`src/rtl/mem_wb_stage_pkg.sv`:
```
// rtl/mem_wb_stage_pkg.sv - shared widths, state encoding and address helper for the MEM/WB slice
package mem_wb_stage_pkg;
  localparam int REG_ADDR_W = 5;
  localparam int DATA_W     = 32;

  localparam logic S_IDLE = 1'b0;
  localparam logic S_WAIT = 1'b1;

  typedef enum logic {
    ST_IDLE = S_IDLE,
    ST_WAIT = S_WAIT
  } state_e;

  // Data memory is word-addressed; the byte offset of the ALU result is dropped.
  function automatic logic [DATA_W-1:0] word_addr(input logic [DATA_W-1:0] a);
    return {a[DATA_W-1:2], 2'b00};
  endfunction
endpackage

```
`src/rtl/mem_wb_stage_if.sv`:
```
// rtl/mem_wb_stage_if.sv - data-memory req/ack bus between the MEM stage and memory
interface mem_wb_stage_if;
  import mem_wb_stage_pkg::*;

  logic              dm_req;
  logic              dm_we;
  logic [DATA_W-1:0] dm_addr;
  logic [DATA_W-1:0] dm_wdata;
  logic [DATA_W-1:0] dm_rdata;
  logic              dm_ack;

  modport master (
    output dm_req, dm_we, dm_addr, dm_wdata,
    input  dm_rdata, dm_ack
  );

  modport slave (
    input  dm_req, dm_we, dm_addr, dm_wdata,
    output dm_rdata, dm_ack
  );
endinterface

```
`src/rtl/mem_wb_register.sv`:
```
// rtl/mem_wb_register.sv - MEM/WB flop bank with bubble insertion and selective load-data update
module mem_wb_register
  import mem_wb_stage_pkg::*;
(
  input  logic                  clk,
  input  logic                  clrn,
  input  logic                  bubble_i,
  input  logic                  mo_we_i,
  input  logic                  wreg_i,
  input  logic                  m2reg_i,
  input  logic [DATA_W-1:0]     mo_i,
  input  logic [DATA_W-1:0]     alu_i,
  input  logic [REG_ADDR_W-1:0] rn_i,
  output logic                  wreg_o,
  output logic                  m2reg_o,
  output logic [DATA_W-1:0]     mo_o,
  output logic [DATA_W-1:0]     alu_o,
  output logic [REG_ADDR_W-1:0] rn_o
);
  logic                  wreg_q;
  logic                  m2reg_q;
  logic [DATA_W-1:0]     mo_q;
  logic [DATA_W-1:0]     alu_q;
  logic [REG_ADDR_W-1:0] rn_q;

  always_ff @(posedge clk or negedge clrn) begin
    if (!clrn) begin
      wreg_q  <= 1'b0;
      m2reg_q <= 1'b0;
      mo_q    <= '0;
      alu_q   <= '0;
      rn_q    <= '0;
    end else if (bubble_i) begin
      // Only the write enables are killed; the data fields hold their last values.
      wreg_q  <= 1'b0;
      m2reg_q <= 1'b0;
    end else begin
      wreg_q  <= wreg_i;
      m2reg_q <= m2reg_i;
      alu_q   <= alu_i;
      rn_q    <= rn_i;
      if (mo_we_i) mo_q <= mo_i;
    end
  end

  assign wreg_o  = wreg_q;
  assign m2reg_o = m2reg_q;
  assign mo_o    = mo_q;
  assign alu_o   = alu_q;
  assign rn_o    = rn_q;
endmodule

```
`src/rtl/mem_wb_stage.sv`:
```
// rtl/mem_wb_stage.sv - MEM stage: data-memory req/ack FSM with timeout, upstream stall, MEM/WB register
module mem_wb_stage
  import mem_wb_stage_pkg::*;
#(
  parameter int                MAX_WAIT = 15,
  parameter logic [DATA_W-1:0] ERR_DATA = 32'h0000_0000
) (
  input  logic                  clk,
  input  logic                  clrn,
  input  logic                  mem_wreg,
  input  logic                  mem_m2reg,
  input  logic                  mem_wmem,
  input  logic [DATA_W-1:0]     mem_alu,
  input  logic [DATA_W-1:0]     mem_b,
  input  logic [REG_ADDR_W-1:0] mem_rn,
  mem_wb_stage_if.master        dm,
  output logic                  mem_stall,
  output logic                  wb_wreg,
  output logic                  wb_m2reg,
  output logic [DATA_W-1:0]     wb_mo,
  output logic [DATA_W-1:0]     wb_alu,
  output logic [REG_ADDR_W-1:0] wb_rn,
  output logic                  bus_err
);
  state_e      state_q, state_d;
  logic [7:0]  cnt_q, cnt_d;
  logic        bus_err_q;
  logic        acc;
  logic        req_raw;
  logic        stall_raw;
  logic        done_ok;
  logic        done_to;

  assign acc = mem_m2reg | mem_wmem;

  always_comb begin
    state_d   = state_q;
    cnt_d     = cnt_q;
    req_raw   = 1'b0;
    stall_raw = 1'b0;
    done_ok   = 1'b0;
    done_to   = 1'b0;
    unique case (state_q)
      ST_IDLE: begin
        if (acc) begin
          req_raw = 1'b1;
          if (dm.dm_ack) begin
            done_ok = 1'b1;
          end else begin
            stall_raw = 1'b1;
            state_d   = ST_WAIT;
            cnt_d     = 8'd1;
          end
        end
      end
      ST_WAIT: begin
        req_raw = 1'b1;
        if (dm.dm_ack) begin
          done_ok = 1'b1;
          state_d = ST_IDLE;
          cnt_d   = 8'd0;
        end else if (cnt_q == 8'(MAX_WAIT)) begin
          done_to = 1'b1;
          state_d = ST_IDLE;
          cnt_d   = 8'd0;
        end else begin
          stall_raw = 1'b1;
          cnt_d     = cnt_q + 8'd1;
        end
      end
      default: state_d = ST_IDLE;
    endcase
  end

  always_ff @(posedge clk or negedge clrn) begin
    if (!clrn) begin
      state_q   <= ST_IDLE;
      cnt_q     <= 8'd0;
      bus_err_q <= 1'b0;
    end else begin
      state_q <= state_d;
      cnt_q   <= cnt_d;
      if (done_to) bus_err_q <= 1'b1;
    end
  end

  // Reset must drop the request immediately, even though inputs may still show an access.
  assign dm.dm_req   = req_raw & clrn;
  assign dm.dm_we    = mem_wmem & dm.dm_req;
  assign dm.dm_addr  = word_addr(mem_alu);
  assign dm.dm_wdata = mem_b;
  assign mem_stall   = stall_raw & clrn;
  assign bus_err     = bus_err_q;

  mem_wb_register u_wb_reg (
    .clk      (clk),
    .clrn     (clrn),
    .bubble_i (mem_stall),
    .mo_we_i  (mem_m2reg & (done_ok | done_to)),
    .wreg_i   (mem_wreg),
    .m2reg_i  (mem_m2reg),
    .mo_i     (done_to ? ERR_DATA : dm.dm_rdata),
    .alu_i    (mem_alu),
    .rn_i     (mem_rn),
    .wreg_o   (wb_wreg),
    .m2reg_o  (wb_m2reg),
    .mo_o     (wb_mo),
    .alu_o    (wb_alu),
    .rn_o     (wb_rn)
  );
endmodule

```
`src/flat_wrapper.sv`:
```
// flat-port wrapper written by rule: the top's interface ports become plain ports
module mem_wb_stage_flat import mem_wb_stage_pkg::*;
#(
  parameter int                MAX_WAIT = 15,
  parameter logic [DATA_W-1:0] ERR_DATA = 32'h0000_0000
)
  (clk, clrn, mem_wreg, mem_m2reg, mem_wmem, mem_alu, mem_b, mem_rn, mem_stall, wb_wreg, wb_m2reg, wb_mo, wb_alu, wb_rn, bus_err, dm_dm_req, dm_dm_we, dm_dm_addr, dm_dm_wdata, dm_dm_rdata, dm_dm_ack);
  mem_wb_stage_if dm_i ();
  input  logic clk;
  input  logic clrn;
  input  logic mem_wreg;
  input  logic mem_m2reg;
  input  logic mem_wmem;
  input  logic [DATA_W-1:0] mem_alu;
  input  logic [DATA_W-1:0] mem_b;
  input  logic [REG_ADDR_W-1:0] mem_rn;
  output logic mem_stall;
  output logic wb_wreg;
  output logic wb_m2reg;
  output logic [DATA_W-1:0] wb_mo;
  output logic [DATA_W-1:0] wb_alu;
  output logic [REG_ADDR_W-1:0] wb_rn;
  output logic bus_err;
  output wire logic [$bits(dm_i.dm_req)-1:0] dm_dm_req;
  output wire logic [$bits(dm_i.dm_we)-1:0] dm_dm_we;
  output wire logic [$bits(dm_i.dm_addr)-1:0] dm_dm_addr;
  output wire logic [$bits(dm_i.dm_wdata)-1:0] dm_dm_wdata;
  input wire logic [$bits(dm_i.dm_rdata)-1:0] dm_dm_rdata;
  input wire logic [$bits(dm_i.dm_ack)-1:0] dm_dm_ack;
  assign dm_dm_req = dm_i.dm_req;
  assign dm_dm_we = dm_i.dm_we;
  assign dm_dm_addr = dm_i.dm_addr;
  assign dm_dm_wdata = dm_i.dm_wdata;
  assign dm_i.dm_rdata = dm_dm_rdata;
  assign dm_i.dm_ack = dm_dm_ack;
  mem_wb_stage #(.MAX_WAIT(MAX_WAIT), .ERR_DATA(ERR_DATA)) u_core (.clk(clk), .clrn(clrn), .mem_wreg(mem_wreg), .mem_m2reg(mem_m2reg), .mem_wmem(mem_wmem), .mem_alu(mem_alu), .mem_b(mem_b), .mem_rn(mem_rn), .dm(dm_i), .mem_stall(mem_stall), .wb_wreg(wb_wreg), .wb_m2reg(wb_m2reg), .wb_mo(wb_mo), .wb_alu(wb_alu), .wb_rn(wb_rn), .bus_err(bus_err));
endmodule
```
`config.mk`:
```
export PLATFORM = ihp-sg13g2
export DESIGN_NAME = mem_wb_stage_flat
export DESIGN_NICKNAME = d
export VERILOG_FILES = /design/src/rtl/mem_wb_stage_pkg.sv /design/src/rtl/mem_wb_stage_if.sv /design/src/rtl/mem_wb_register.sv /design/src/rtl/mem_wb_stage.sv /design/src/flat_wrapper.sv
export SDC_FILE = /design/constraint.sdc
export NUM_CORES = 1
export LEC_CHECK = 0
export BUFFER_PORTS_ARGS = -buffer_cell sg13g2_buf_2
export CAP_MARGIN = 40
export CORE_MARGIN = 20
export CORE_UTILIZATION = 49
export CTS_CLUSTER_SIZE = 8
export DETAILED_ROUTE_END_ITERATION = 6
export GPL_ROUTABILITY_DRIVEN = 0
export MAX_ROUTING_LAYER = Metal4
export PLACE_DENSITY = 0.88
export SKIP_CTS_REPAIR_TIMING = 1
export SLEW_MARGIN = 10
export SYNTH_ARGS = -nofsm -noshare
export SYNTH_HDL_FRONTEND = slang
export SYNTH_HIERARCHICAL = 1
export SYNTH_SLANG_ARGS = --single-unit
```
`constraint.sdc`:
```
create_clock -name clk -period 3.4 [get_ports clk]
set_input_delay 0.34 -clock clk [delete_from_list [all_inputs] [get_ports clk]]
set_output_delay 0.34 -clock clk [all_outputs]
set_load 0.005 [all_outputs]
```
Word level (Yosys, flattened, before mapping)
Cells that the tools add are included.
{"block": "totals", "word_cells": 43, "register_bits": 81, "out_inout_bits": 139, "inputBits": 107}
{"block": "classes", "n_reduce_logical": 2, "add_sub_neg": 1, "n_mux": 21, "bitwise": 8, "n_eq_ne": 3}
{"cell": "$mux 32", "n": 1}
{"cell": "$mux 8", "n": 4}
{"cell": "$pmux 8 s2", "n": 1}
{"cell": "$mux 1", "n": 12}
{"cell": "$add 8x1->8 const B", "n": 1}
{"cell": "$eq 8x4->1 const B", "n": 1}
{"cell": "$pmux 1 s2", "n": 3}
{"cell": "$and 1x1->1", "n": 4}
{"cell": "$reduce_and 2->1", "n": 2}
{"cell": "$ne 2x1->1 const B", "n": 1}
{"cell": "$ne 2x2->1 const B", "n": 1}
{"cell": "$not 1->1", "n": 2}
{"cell": "$or 1x1->1", "n": 2}

Depth between registers and ports, before layout
Gate-level depths: netlist of the first run.
{"block": "depth", "ltp_word": 7, "mapped_depth": 9, "depth_no_buf": 6}

Hierarchy
The synthesis of the first run kept the hierarchy.
{"mod": "mem_wb_register", "n_inst": 1, "area_per_inst_um2": 4986.0, "cells_each": 151, "seq_area_each_um2": 3478.2}
{"mod": "mem_wb_stage", "n_inst": 1, "area_per_inst_um2": 1887.0, "cells_each": 168, "seq_area_each_um2": 489.9}

Worst setup path after synthesis of the first run
OpenSTA, ideal clock, no wires.
{"block": "synth_timing", "path_type": "register to register", "startpoint": "register u_core.cnt_q[0]", "endpoint": "register u_core.u_wb_reg.mo_q[0], in the netlist u_core/u_wb_reg/mo_o[0]", "t_arrival_ps": 1197, "setup_ps": 122, "path_buffers": 3, "slack_ps": 2081, "t_required_ps": 3278, "stages_incl_launch_ff": 10, "synth_period_minus_slack_ps": 1319, "path_cell_list": "dfrbpq_1 -> nand4_1 -> buf_4 -> nor4_1 -> nor2b_1 -> and2_1 -> nor2b_2 -> buf_8 -> buf_16 -> mux2_1"}
{"block": "synth_via", "elab_chain_cells": 7, "word_cells_on_any_way": 13, "classes_between": "eq/ne: 1; mux: 7; bitwise: 4; reduce/logical: 1"}
{"item": "from (decl)", "line": "mem_wb_stage.sv:26", "text": "logic [7:0] cnt_q, cnt_d;"}
{"item": "from (signal assigned)", "line": "mem_wb_stage.sv:82", "text": "cnt_q <= cnt_d;"}
{"item": "$eq 8x4->1", "line": "mem_wb_stage.sv:62", "text": "end else if (cnt_q == 8'(MAX_WAIT)) begin"}
{"item": "$mux 1", "line": "mem_wb_stage.sv:62"}
{"item": "$mux 1", "line": "mem_wb_stage.sv:58", "text": "if (dm.dm_ack) begin"}
{"item": "$pmux 1 s2", "line": "mem_wb_stage.sv:43", "text": "unique case (state_q)"}
{"item": "via u_core.stall_raw", "line": "mem_wb_stage.sv:30", "text": "logic stall_raw;"}
{"item": "$and 1x1->1", "line": "mem_wb_stage.sv:92", "text": "assign mem_stall = stall_raw & clrn;"}
{"item": "via mem_stall", "line": "flat_wrapper.sv:17", "text": "output logic mem_stall;"}
{"item": "$not 1->1 (no line)"}
{"item": "$reduce_and 2->1 (no line)"}
{"item": "to (signal assigned)", "line": "mem_wb_register.sv:42", "text": "if (mo_we_i) mo_q <= mo_i;"}
{"item": "to (decl)", "line": "mem_wb_register.sv:22", "text": "logic [DATA_W-1:0] mo_q;"}
The timed path passes the listed nets, and every way through them passes these cells.
A chain may end at the register's enable or synchronous reset.

Worst setup path in the final report of the first run
{"block": "layout_timing", "startpoint": "register u_core.cnt_q[0]", "endpoint": "output port mem_stall"}
{"block": "layout_via", "elab_chain_cells": 5}
{"item": "$eq 8x4->1", "line": "mem_wb_stage.sv:62"}
{"item": "$mux 1", "line": "mem_wb_stage.sv:62"}
{"item": "$mux 1", "line": "mem_wb_stage.sv:58"}
{"item": "$pmux 1 s2", "line": "mem_wb_stage.sv:43"}
{"item": "via u_core.stall_raw", "line": "mem_wb_stage.sv:30"}
{"item": "$and 1x1->1", "line": "mem_wb_stage.sv:92"}
{"item": "to (decl)", "line": "flat_wrapper.sv:17"}
The timed path passes the listed nets, and every way through them passes these cells.

==> results.md, run 1 <==
- Status: finished with violations
- Violations in the final reports: fanout limit
- Synth Area per Inst: approximately 22 um^2
- IR drop worst, VDD: 2.32 mV
- Detailed-routing wirelength on Metal2: just over 9000 um
- CTS buffer count: 17
- Number of library cell types mapped by synthesis: 29
- Peak clock frequency supported by timing: 0.477 GHz
- Worst stage delay on the critical path: ~0.34 ns
- Master cell of the clock root buffer: buf_4
- Cell count of the worst reg-to-reg path: 8
- Fraction of final layout cells with drive strength greater than 1: 41.8%
- Slew Limit Headroom: a little under nine tenths
- Standby leakage power: ~380 nW
- CP Max Fanout: 8
- Initial antenna violation count: 0
- Period utilisation layout: between 60% and 70%
- Per-cell routed wire length: approximately 31 um
- Total number of placement rows: 30
- Core region area: approximately 13000 um^2
- Synth Instances: between 300 and 400
- Clock Path Buffers: 2
- Post-layout minimum cycle time: 2.10 ns
- Max Slew Vio Count: 0
- Insertion delay of the later-clocked pin in the worst-skew pair: around 0.34 ns
- Place WS: around 1.4 ns
- Grt total ovfl: 0
- Total negative slack for setup checks: 0 ns
- Wire length of the first global-routing pass: between 20000 and 25000 um
- Number of iterations in the first detailed-routing pass: 4
- Routed Wire Length: ~15000 um
- Worst setup margin: 1.30 ns
- Most used cells in the layout excluding fill and tap cells: buf_2 (179), dfrbpq_1 (81), mux2_1 (72)
- Vias per Instance: roughly 5.6
- Residual DRC: 0
- Power per Cell Area: 279 nW/um^2
- Hold violation total from the final report: 0
- Class of the most critical hold timing path: in2reg
- Highest metal layer with signal wires: Metal4
- Worst clock skew: 0.00381 ns
- Detail Placement HPWL: about 13000 um
- P&R area growth vs syn: 22.1%
- 1st-iter DRT viols: between 150 and 200
- Floorplan die area: about 25000 um^2
- Antenna-violating nets left: 0
- Number of global-route vias before repair: 2825
- Number of H-tree levels: 4
- Critical path class: reg2out
- Port-buffer cells: roughly 180
- Maximum number of pins on one net before global-route repair: 17
- Total routing usage reported by global routing: approximately 11%
- Critical Path RT: 3.06 ns
- Worst hold path depth: 2
- Transition at the pin with the smallest max-transition slack: 0.345 ns
- TritonCTS clock tree: done
- Cells along the critical path: nand4_1, nor4_1, nor2b_1, and2_1, buf_1, buf_2
- FF+latch count, synth: 81
- Master of the slowest instance on the critical path: nand4_1
- Startpoint types: register
- Tapcell Cnt: 0
- Arrival @ worst endpoint: between 1.5 and 2 ns
- Combined area of all synthesized cells: about 6900 um^2
- Worst setup EP type: primary output
- Chip Width: 158 um
- Number of clock sinks: 81
- Routed length on Metal3: around 5600 um
- Die height: between 150 and 200 um
- Worst slack on hold paths: 0.153 ns
- Initial standard-cell utilization of the core: between 50 and 60%
- Antenna diode count: 0
- Yosys warnings: 5
- Share of the yosys chip area belonging to registers: 57.7%
- Clock-pin slew on the worst setup and hold paths: 0.03 ns
- Metal4 Routed Length: 264 um
- Commonest non-fill, non-tap cell in the layout: buf_2
- Number of max-capacitance violations reported: 0
- Finish-stage setup viols: 0
- Setup repair after global routing missed its margin: no
- Number of max-fanout violations in the final report: 1
- Count of boundary I/O pins: around 250
- Via count: approximately 2700
- Number of nets at the end of the flow: about 580
[per-stage QoR]
stage	power (mW)	util (%)	std cells	cell area, um^2
global placement	1.72	59.1	449	7920
finish	2.34	62.7	481	8390
detailed placement	1.73	59.1	449	7920
global route	2.42	62.7	481	8390
CTS	2.36	62.7	481	8390
floorplan	1.58	-	320	6880
[worst max-delay path: cells and delay by family (launching register included)]
family / cells / cell delay [ns]
AND/OR/NAND/NOR: 4 / 0.88
buffers and inverters: 2 / 0.31
flip-flops: 1 / 0.23
[routing by layer]
metal / vias to the layer above / global-route usage (%)
Metal5: - / -
Metal4: 0 / 0.197
Metal3: 68 / 10.3
Metal2: 1261 / 23.3
Metal1: 1373 / -
[logic make-up (layout without fill, tap and decap cells)]
family	after synthesis	count (layout)	share of synthesized area (%)
buffers and inverters	83	244	11.9
flip-flops	81	81	57.7
multiplexers	72	72	19.0
AND/OR/NAND/NOR	69	69	9.45
AO/OA/AOI/OAI	13	13	1.85
other	1	2	0.106
[Yosys cell counts (all sizes together)]
master,count,area [um^2]
a21o,1,12.7
a21oi,7,68.9
and2,5,45.4
buf,77,782
dfrbpq,81,3970
inv,6,32.7
mux2,72,1310
nand2,2,14.5
nand2b,1,9.07
nand3,1,9.07
nand3b,1,12.7
nand4,1,10.9
nor2,9,65.3
nor2b,37,339
nor3,3,27.2
nor4,3,43.5
o21ai,5,45.4
or2,2,20.0
or3,4,52.6
tielo,1,7.26
[sequential cells by signal, summed over array words and instances (netlist names)]
register                 count
u_core/bus_err               1
u_core/cnt_q                 8
u_core/state_q               1
u_core/u_wb_reg/alu_o       32
u_core/u_wb_reg/m2reg_o      1
u_core/u_wb_reg/mo_o        32
u_core/u_wb_reg/rn_o         5
u_core/u_wb_reg/wreg_o       1
[layout make-up]
class                      instances  area, um^2
clock buffer                      17         392
inverter                           6        32.7
sequential                        81        3970
clock inverter                    15        81.6
timing repair buffer             206        1820
fill                             644        5000
multi-input combinational        154        2080
tie                                2        14.5
[path summary, 6_finish.rpt]
check	endpoint	slack [ns]	start
worst max-delay path	mem_stall	1.30	u_core/cnt_q[0]$_DFFE_PN0P_
worst max register to register	u_core/u_wb_reg/mo_o[19]$_DFFE_PN0P_	1.33	u_core/cnt_q[0]$_DFFE_PN0P_
max in group asynchronous	u_core/u_wb_reg/alu_o[27]$_DFFE_PN0N_	2.22	clrn
min in group asynchronous	u_core/u_wb_reg/mo_o[16]$_DFFE_PN0P_	0.44	clrn
worst min-delay path	u_core/u_wb_reg/wreg_o$_DFF_PN0_	0.15	mem_wreg
worst min register to register	u_core/u_wb_reg/alu_o[17]$_DFFE_PN0N_	0.31	u_core/u_wb_reg/alu_o[17]$_DFFE_PN0N_
[where the power goes]
part           switching (mW)  internal (mW)
sequential             0.0418           1.40
combinational           0.108          0.159
clock                   0.259          0.368
No activity file was read; power rests on OpenSTA's default activity.
==> run 2: changes to the inputs <==
--- a/config.mk
+++ b/config.mk
@@ -8,12 +8,12 @@
 export BUFFER_PORTS_ARGS = -buffer_cell sg13g2_buf_2
 export CAP_MARGIN = 40
 export CORE_MARGIN = 20
-export CORE_UTILIZATION = 49
+export CORE_UTILIZATION = 41
 export CTS_CLUSTER_SIZE = 8
 export DETAILED_ROUTE_END_ITERATION = 6
 export GPL_ROUTABILITY_DRIVEN = 0
 export MAX_ROUTING_LAYER = Metal4
-export PLACE_DENSITY = 0.88
+export PLACE_DENSITY = 0.78
 export SKIP_CTS_REPAIR_TIMING = 1
 export SLEW_MARGIN = 10
 export SYNTH_ARGS = -nofsm -noshare
==> constraint.sdc (replaced) <==
create_clock -name clk -period 1.8 [get_ports clk]
set_input_delay 0.18 -clock clk [delete_from_list [all_inputs] [get_ports clk]]
set_output_delay 0.18 -clock clk [all_outputs]
set_load 0.005 [all_outputs]
==> run 2 against run 1 <==
The flow still finishes with violations (fanout limit). Final cell count up 0.83%. Cell area up 0.56%. Largest cell class unchanged. Clock power up 88%. Sequential share of layout area down 0.26 points. Clock skew down 0.00054 ns. Utilization down 10 points. Non-clock buffer count up 4. Total power up 89%. Flip-flop and latch count unchanged. Routed wire length down 1.9%. Combinational power up 89%. Clock-buffer cell count unchanged. Critical path type unchanged.
==> results.md, run 2 (synthesis results as in run 1) <==
- Antenna diode count: 0 (unchanged)
- Violations in the final reports: fanout limit
- Pint: 3.65 mW (+89%)
- Cell Area, Placed: 7930 um^2 (+0.18%)
- Total number of placement rows: 33 (+10%)
- Arrival @ worst endpoint: 1.48 ns (-0.28 ns)
- Clock-pin slew on the worst setup and hold paths: 0.03 ns (about the same)
- Metal4 GRT Util: 0.128% (-0.069 points)
- Port-buffer cells: 179 (unchanged)
- Worst setup EP type: primary output
- Period utilisation layout: ~90%
- Number of nets at the end of the flow: 579 (+0.70%)
- Worst clock skew: 0.00327 ns (-0.000536 ns)
- Die height: 169 um (+7.0%)
- CTS buffer count: 17 (unchanged)
- Initial standard-cell utilization of the core: 42.7% (-8.7 points)
- Slew Limit Headroom: 84.4% (-1.9 points)
- Status: finished with violations
- Via count: 2607 (-3.5%)
- Vias per Instance: 5.38 (-4.3%)
- Fraction of final layout cells with drive strength greater than 1: 41.4% (-0.34 points)
- Clock Power Share: 26.8% (about the same)
- Hold violation total from the final report: 0 (unchanged)
- Commonest non-fill, non-tap cell in the layout: buf_2
- CP Max Fanout: 8 (unchanged)
- Critical Path RT: 1.62 ns (-1.44 ns)
- Wire length of the first global-routing pass: 21400 um (-3.2%)
- Peak clock frequency supported by timing: between 0.6 and 0.7 GHz
- 1st-iter DRT viols: 117 (-25%)
- Number of global-route vias before repair: 2850 (+0.88%)
- Finish-stage setup viols: 0 (unchanged)
- Per-cell routed wire length: 30.5 um (-2.7%)
- Grt total ovfl: 0 (unchanged)
- Maximum number of pins on one net before global-route repair: 17 (unchanged)
- Post-layout power: 4.41 mW (+89%)
- Total routing usage reported by global routing: 9.62% (-1.5 points)
- Comb pwr share: 11.4% (about the same)
- Switching pwr: 0.759 mW (+86%)
- Core region area: 16100 um^2 (+20%)
- Residual DRC: 0 (unchanged)
- Sequential group share of total power: 61.8% (about the same)
- TritonCTS clock tree: done
- Insertion delay of the later-clocked pin in the worst-skew pair: 0.34 ns (about the same)
- Setup repair after global routing missed its margin: no
- Grt Metal2 use: 19.5% (-3.8 points)
- Chip Width: 169 um (+7.0%)
- Antenna-violating nets left: 0 (unchanged)
- Initial antenna violation count: 0 (unchanged)
- Post-layout minimum cycle time: between 1.5 and 2 ns
- Total of fill cells in the finished design: 847 (+32%)
- Total negative slack for setup checks: 0 ns (unchanged)
- Layer carrying the most global-route usage: Metal2
- Class of the most critical hold timing path: in2reg
- P&R area growth vs syn: 22.8%
- Tapcell Cnt: 0 (unchanged)
- Post-route cell area: 8440 um^2 (+0.56%)
- Number of H-tree levels: 4 (unchanged)
- Number of iterations in the first detailed-routing pass: 4 (unchanged)
- Number of max-fanout violations in the final report: 1 (unchanged)
- Detail Placement HPWL: 12200 um (-2.7%)
- Worst slack on hold paths: 0.0378 ns (-0.116 ns)
- Standby leakage power: 546 nW (+45%)
- Clock Path Buffers: 2 (unchanged)
- Routed Wire Length: 14800 um (-1.9%)
- Max Slew Vio Count: 0 (unchanged)
- Most used cells in the layout excluding fill and tap cells: buf_2 (179), dfrbpq_1 (81), mux2_1 (72)
- Switching fraction of total power: 17.2% (-0.22 points)
- Power per Cell Area: 523 nW/um^2 (+87%)
- Critical path class: reg2out
- Master cell of the clock root buffer: buf_4
- Number of max-capacitance violations reported: 0 (unchanged)
- Metal3 demand-to-capacity share in global routing: 9.31% (-0.96 points)
- Number of clock sinks: 81 (unchanged)
- Startpoint types: register
- Floorplan die area: 28700 um^2 (+14%)
- Transition at the pin with the smallest max-transition slack: 0.391 ns (+0.0464 ns)
- Count of boundary I/O pins: 246 (unchanged)
- IR drop worst, VDD: 10.7 mV (+360%)
==> run 2: cell types whose count changed in the layout (fill, tap and decap cells not counted), sizes merged <==
cell,change
buf,+2
dlygate4sd3,+2
==> run 2: layout make-up <==
| type | count | area (um^2) | share of cell area, % |
|---|---|---|---|
| multi-input combinational | 154 | 2080 | 24.7 |
| clock inverter | 15 | 81.6 | 0.968 |
| clock buffer | 17 | 392 | 4.64 |
| tie | 2 | 14.5 | 0.172 |
| inverter | 6 | 32.7 | 0.387 |
| timing repair buffer | 210 | 1870 | 22.1 |
| sequential | 81 | 3970 | 47.0 |
==> run 2: worst paths after layout <==
check                                                        endpoint  slack [ns]                                   from  depth (start not counted)
max in group asynchronous        u_core/u_wb_reg/mo_o[28]$_DFFE_PN0P_        1.00                                   clrn                          4
worst min-delay path             u_core/u_wb_reg/alu_o[0]$_DFFE_PN0N_        0.04                             mem_alu[0]                          2
worst max-delay path                                        mem_stall        0.14            u_core/cnt_q[0]$_DFFE_PN0P_                          6
worst max register to register    u_core/u_wb_reg/mo_o[1]$_DFFE_PN0P_        0.19            u_core/cnt_q[0]$_DFFE_PN0P_                          7
min in group asynchronous         u_core/u_wb_reg/mo_o[0]$_DFFE_PN0P_        0.26                                   clrn                          2
worst min register to register  u_core/u_wb_reg/alu_o[21]$_DFFE_PN0N_        0.32  u_core/u_wb_reg/alu_o[21]$_DFFE_PN0N_                          1
==> run 2: per-stage QoR <==
stage | worst slack (ns) | utilization (%) | cells
CTS | 0.129 | 52.2 | 483
global placement | 0.246 | 49.3 | 451
floorplan | 0.481 | - | 320
detailed placement | 0.209 | 49.3 | 451
global route | 0.0168 | 52.4 | 485
finish | 0.143 | 52.4 | 485
==> run 2: layer usage <==
metal   wire [um]  vias up
Metal5          0        -
Metal4        133        0
Metal3       5740       32
Metal2       8920     1194
Metal1          -     1381
==> run 2: worst max-delay path: stages (launching register included) <==
cell and delay (ns):
dfrbpq_1 0.22, nand4_1 0.16, nor4_1 0.23, nor2b_1 0.08, and2_1 0.14, buf_1 0.18, buf_2 0.13
==> run 2: power groups by stage <==
stage / combinational (mW) / clock [mW] / sequential (mW)
floorplan: 0.242 / 0 / 2.74
global placement: 0.498 / 0 / 2.74
detailed placement: 0.508 / 0 / 2.75
CTS: 0.511 / 1.21 / 2.73
global route: 0.549 / 1.29 / 2.74
finish: 0.505 / 1.18 / 2.73
==> run 3: changes to the inputs <==
--- a/config.mk
+++ b/config.mk
@@ -13,10 +13,9 @@
 export DETAILED_ROUTE_END_ITERATION = 6
 export GPL_ROUTABILITY_DRIVEN = 0
 export MAX_ROUTING_LAYER = Metal4
-export PLACE_DENSITY = 0.78
+export PLACE_DENSITY = 0.79
 export SKIP_CTS_REPAIR_TIMING = 1
 export SLEW_MARGIN = 10
 export SYNTH_ARGS = -nofsm -noshare
 export SYNTH_HDL_FRONTEND = slang
-export SYNTH_HIERARCHICAL = 1
 export SYNTH_SLANG_ARGS = --single-unit
==> run 3 against run 2 <==
The flow still finishes with violations (fanout limit). Total power down 3.6%. Global-route usage up 0.080 points. Synthesized area down 3.5%. Non-clock buffer count down 1. Clock-buffer cell count unchanged. Final cell count down 0.82%. Critical path depth unchanged. Fmax up 0.74%. Largest cell class unchanged.
==> results.md, run 3 <==
- Number of max-fanout violations in the final report: 1 (unchanged)
- Combined area of all synthesized cells: 6630 um^2 (-3.5%)
- Footprint of the flip-flops and latches: 3970 um^2 (unchanged)
- Peak clock frequency supported by timing: 0.608 GHz (+0.74%)
- Worst setup EP type: primary output
- Residual DRC: 0 (unchanged)
- Post-layout minimum cycle time: 1.64 ns (-0.0122 ns)
- Number of global-route vias before repair: 2949 (+3.5%)
- Detail Placement HPWL: 12100 um (-0.84%)
- Number of H-tree levels: 4 (unchanged)
- Initial standard-cell utilization of the core: 43.3% (+0.59 points)
- Share of the synthesized netlist area taken by xor and xnor gates: 0% (unchanged)
- Detailed-routing wirelength on Metal2: 7670 um (-14%)
- Switching fraction of total power: 16.7% (-0.48 points)
- Routed Wire Length: 14600 um (-1.4%)
- Worst-case register-to-register setup slack: 0.39 ns (+0.20 ns)
- Combinational family with the most area after synthesis: buffers and inverters
- Sequential group share of total power: 62.5% (+0.7 points)
- Insertion delay of the later-clocked pin in the worst-skew pair: 0.33 ns (about the same)
- Synth area leader: dfrbpq_1
- Area fraction in compound gates after synthesis: 9.03% (+7.2 points)
- IR drop worst, VDD: 6.41 mV (-40%)
- Post-route insts no fill: 481 (-0.82%)
- Share of the yosys chip area belonging to registers: 59.8% (+2.1 points)
- Reg-to-reg critical path endpoint: u_core.u_wb_reg.mo_o[22]$_DFFE_PN0P_
- Grt total ovfl: 0 (unchanged)
- Worst slack on hold paths: 0.0319 ns (-0.00582 ns)
- Power per Cell Area: 515 nW/um^2 (-1.4%)
- Worst min-delay path startpoint: dm_dm_ack
- Floorplan die area: 27900 um^2 (-2.7%)
- Pint: 3.54 mW (-3.0%)
- Clock Path Buffers: 2 (unchanged)
- Per-cell routed wire length: 30.3 um (-0.53%)
- Critical Path RT: 1.62 ns (about the same)
- Wire length of the first global-routing pass: 21700 um (+1.1%)
- Maximum number of pins on one net before global-route repair: 17 (unchanged)
- Setup repair after global routing missed its margin: no
- Clock Power Share: 27.6% (+0.8 points)
- CP Max Fanout: 8 (unchanged)
- Total number of placement rows: 32 (-3.0%)
- CTS buffer count: 17 (unchanged)
- P&R area growth vs syn: 24.5%
- Number of iterations in the first detailed-routing pass: 4 (unchanged)
- Comb pwr share: 9.9% (-1.5 points)
- Arrival @ worst endpoint: 1.46 ns (-0.02 ns)
- Final Core Density: 53.9% (+1.5 points)
- Worst clock skew: 0.00417 ns (+0.000898 ns)
- Cell Area, Placed: 7770 um^2 (-2.1%)
- Post-synthesis simple-gate area fraction: 9.22% (-0.23 points)
- Synth Instances: 317 (-0.63%)
- Violations in the final reports: fanout limit
- Master cell of the clock root buffer: buf_4
- Via count: 2648 (+1.6%)
- Synth area leaders: dfrbpq_1 (60%), mux2_1 (10%), buf_1 (7.6%), a21o_1 (6.7%), and2_1 (5.3%)
- Tapcell Cnt: 0 (unchanged)
- Antenna-violating nets left: 0 (unchanged)
- Period utilisation layout: 91.4% (-0.68 points)
- Core region area: 15300 um^2 (-4.8%)
- Hold violation total from the final report: 0 (unchanged)
- Critical path class: reg2out
- Switching pwr: 0.712 mW (-6.2%)
- Port-buffer cells: 179 (unchanged)
- Worst r2r src: u_core.cnt_q[0]$_DFFE_PN0P_
- Synth Area per Inst: 20.9 um^2 (-2.9%)
- Chip Width: 167 um (-1.4%)
- Primary FF master, synth: dfrbpq_1
- Max Slew Vio Count: 0 (unchanged)
- Fraction of final layout cells with drive strength greater than 1: 42.4% (+0.97 points)
- Number of max-capacitance violations reported: 0 (unchanged)
- Worst hold path depth: 2 (unchanged)
- FF+latch count, synth: 81 (unchanged)
- Cell count of the worst reg-to-reg path: 6 (-1)
- Number of clock sinks: 81 (unchanged)
- Number of nets at the end of the flow: 575 (-0.69%)
- Vias per Instance: 5.51 (+2.4%)
- Total routing usage reported by global routing: 9.70% (+0.080 points)
- Post-route cell area: 8260 um^2 (-2.2%)
- Yosys warnings: 1 (-4)
- Most used cells in the layout excluding fill and tap cells: buf_2 (181), dfrbpq_1 (81), and2_1 (39)
- Total of fill cells in the finished design: 839 (-0.94%)
- Routed length on Metal3: 6750 um (+18%)
- Class of the most critical hold timing path: in2reg
- Area of the multi-input gates: 1880 um^2 (-9.6%)
- Commonest non-fill, non-tap cell in the layout: buf_2
- Number of instances in the placed design: 448 (-0.67%)
- Count of boundary I/O pins: 246 (unchanged)
- Slew Limit Headroom: 87.4% (+3.0 points)
- Initial antenna violation count: 0 (unchanged)
- Hold-critical path endpoint: u_core.state_q$_DFF_PN0_
- Finish-stage setup viols: 0 (unchanged)
- Mux cell area share after synthesis: 10.1% (-8.9 points)
- Clock-pin slew on the worst setup and hold paths: 0.03 ns (about the same)
- 1st-iter DRT viols: 129 (+10%)
- Die height: 167 um (-1.4%)
- TritonCTS clock tree: done
- Standby leakage power: 501 nW (-8.3%)
- Startpoint types: register
- Number of library cell types mapped by synthesis: 24 (-17%)
- Status: finished with violations
- Yosys top cell area share: 59.8% (+2.1 points)
- Transition at the pin with the smallest max-transition slack: 0.315 ns (-0.0756 ns)
- Total negative slack for setup checks: 0 ns (unchanged)
- Antenna diode count: 0 (unchanged)
- Most instantiated library cell after synthesis: dfrbpq_1
- Leading post-synthesis cells by instance count: dfrbpq_1 (81), buf_1 (69), and2_1 (39), mux2_1 (37), a21o_1 (35)
- Metal4 Routed Length: 167 um (+26%)
==> run 3: cell families after synthesis <==
| family | after synthesis |
|---|---|
| other | 1 |
| buffers and inverters | 81 |
| and+or+nand+nor | 65 |
| AOI/OAI and AO/OA | 52 |
| DFF | 81 |
| muxes | 37 |
==> run 3: how the worst max path moves through the flow <==
stage | from | end | slack, ns
after global routing | u_core.cnt_q[0]$_DFFE_PN0P_ | mem_stall | 0.05
after detailed placement | u_core.cnt_q[0]$_DFFE_PN0P_ | u_core.u_wb_reg.alu_o[10]$_DFFE_PN0N_ | 0.35
after CTS | u_core.cnt_q[0]$_DFFE_PN0P_ | mem_stall | 0.0005
after global placement | u_core.cnt_q[0]$_DFFE_PN0P_ | u_core.u_wb_reg.mo_o[18]$_DFFE_PN0P_ | 0.41
final | u_core.cnt_q[0]$_DFFE_PN0P_ | mem_stall | 0.16
after floorplan | u_core.cnt_q[0]$_DFFE_PN0P_ | u_core.u_wb_reg.alu_o[0]$_DFFE_PN0N_ | 0.66
==> run 3: cell type report <==
class	count	share of cell area, %
clock buffers	17	4.75
clock inverters	15	0.989
inverters	3	0.198
multi-input cells	154	22.8
flip-flops and latches	81	48.1
tie cells	2	0.176
repair buffers	209	23.0
==> run 3: stage by stage <==
stage | total power, mW | setup WS (ns)
floorplan | 2.87 | 0.657
global placement | 3.09 | 0.413
detailed placement | 3.11 | 0.350
CTS | 4.29 | 0.000527
global route | 4.40 | 0.0468
finish | 4.25 | 0.155
==> run 3: per-layer routing <==
metal   part of all wire (%)  GRT usage [%]
Metal3                    46           11.5
Metal4                   1.1          0.160
Metal5                     0              -
Metal2                    53           17.0
==> run 3: worst max-delay path, stage by stage (launching register included) <==
cell and delay [ns]:
dfrbpq_1 0.25, and4_1 0.26, and3_1 0.16, or3_2 0.19, buf_4 0.16, inv_1 0.04
buf_2 0.08
==> run 3: power by group through the flow <==
stage	Combinational (mW)	Clock (mW)	Sequential [mW]
5_1_grt	0.461	1.27	2.67
2_1_floorplan	0.192	0	2.67
6_report	0.420	1.18	2.66
3_3_place_gp	0.417	0	2.68
4_1_cts	0.429	1.20	2.66
3_5_place_dp	0.427	0	2.68
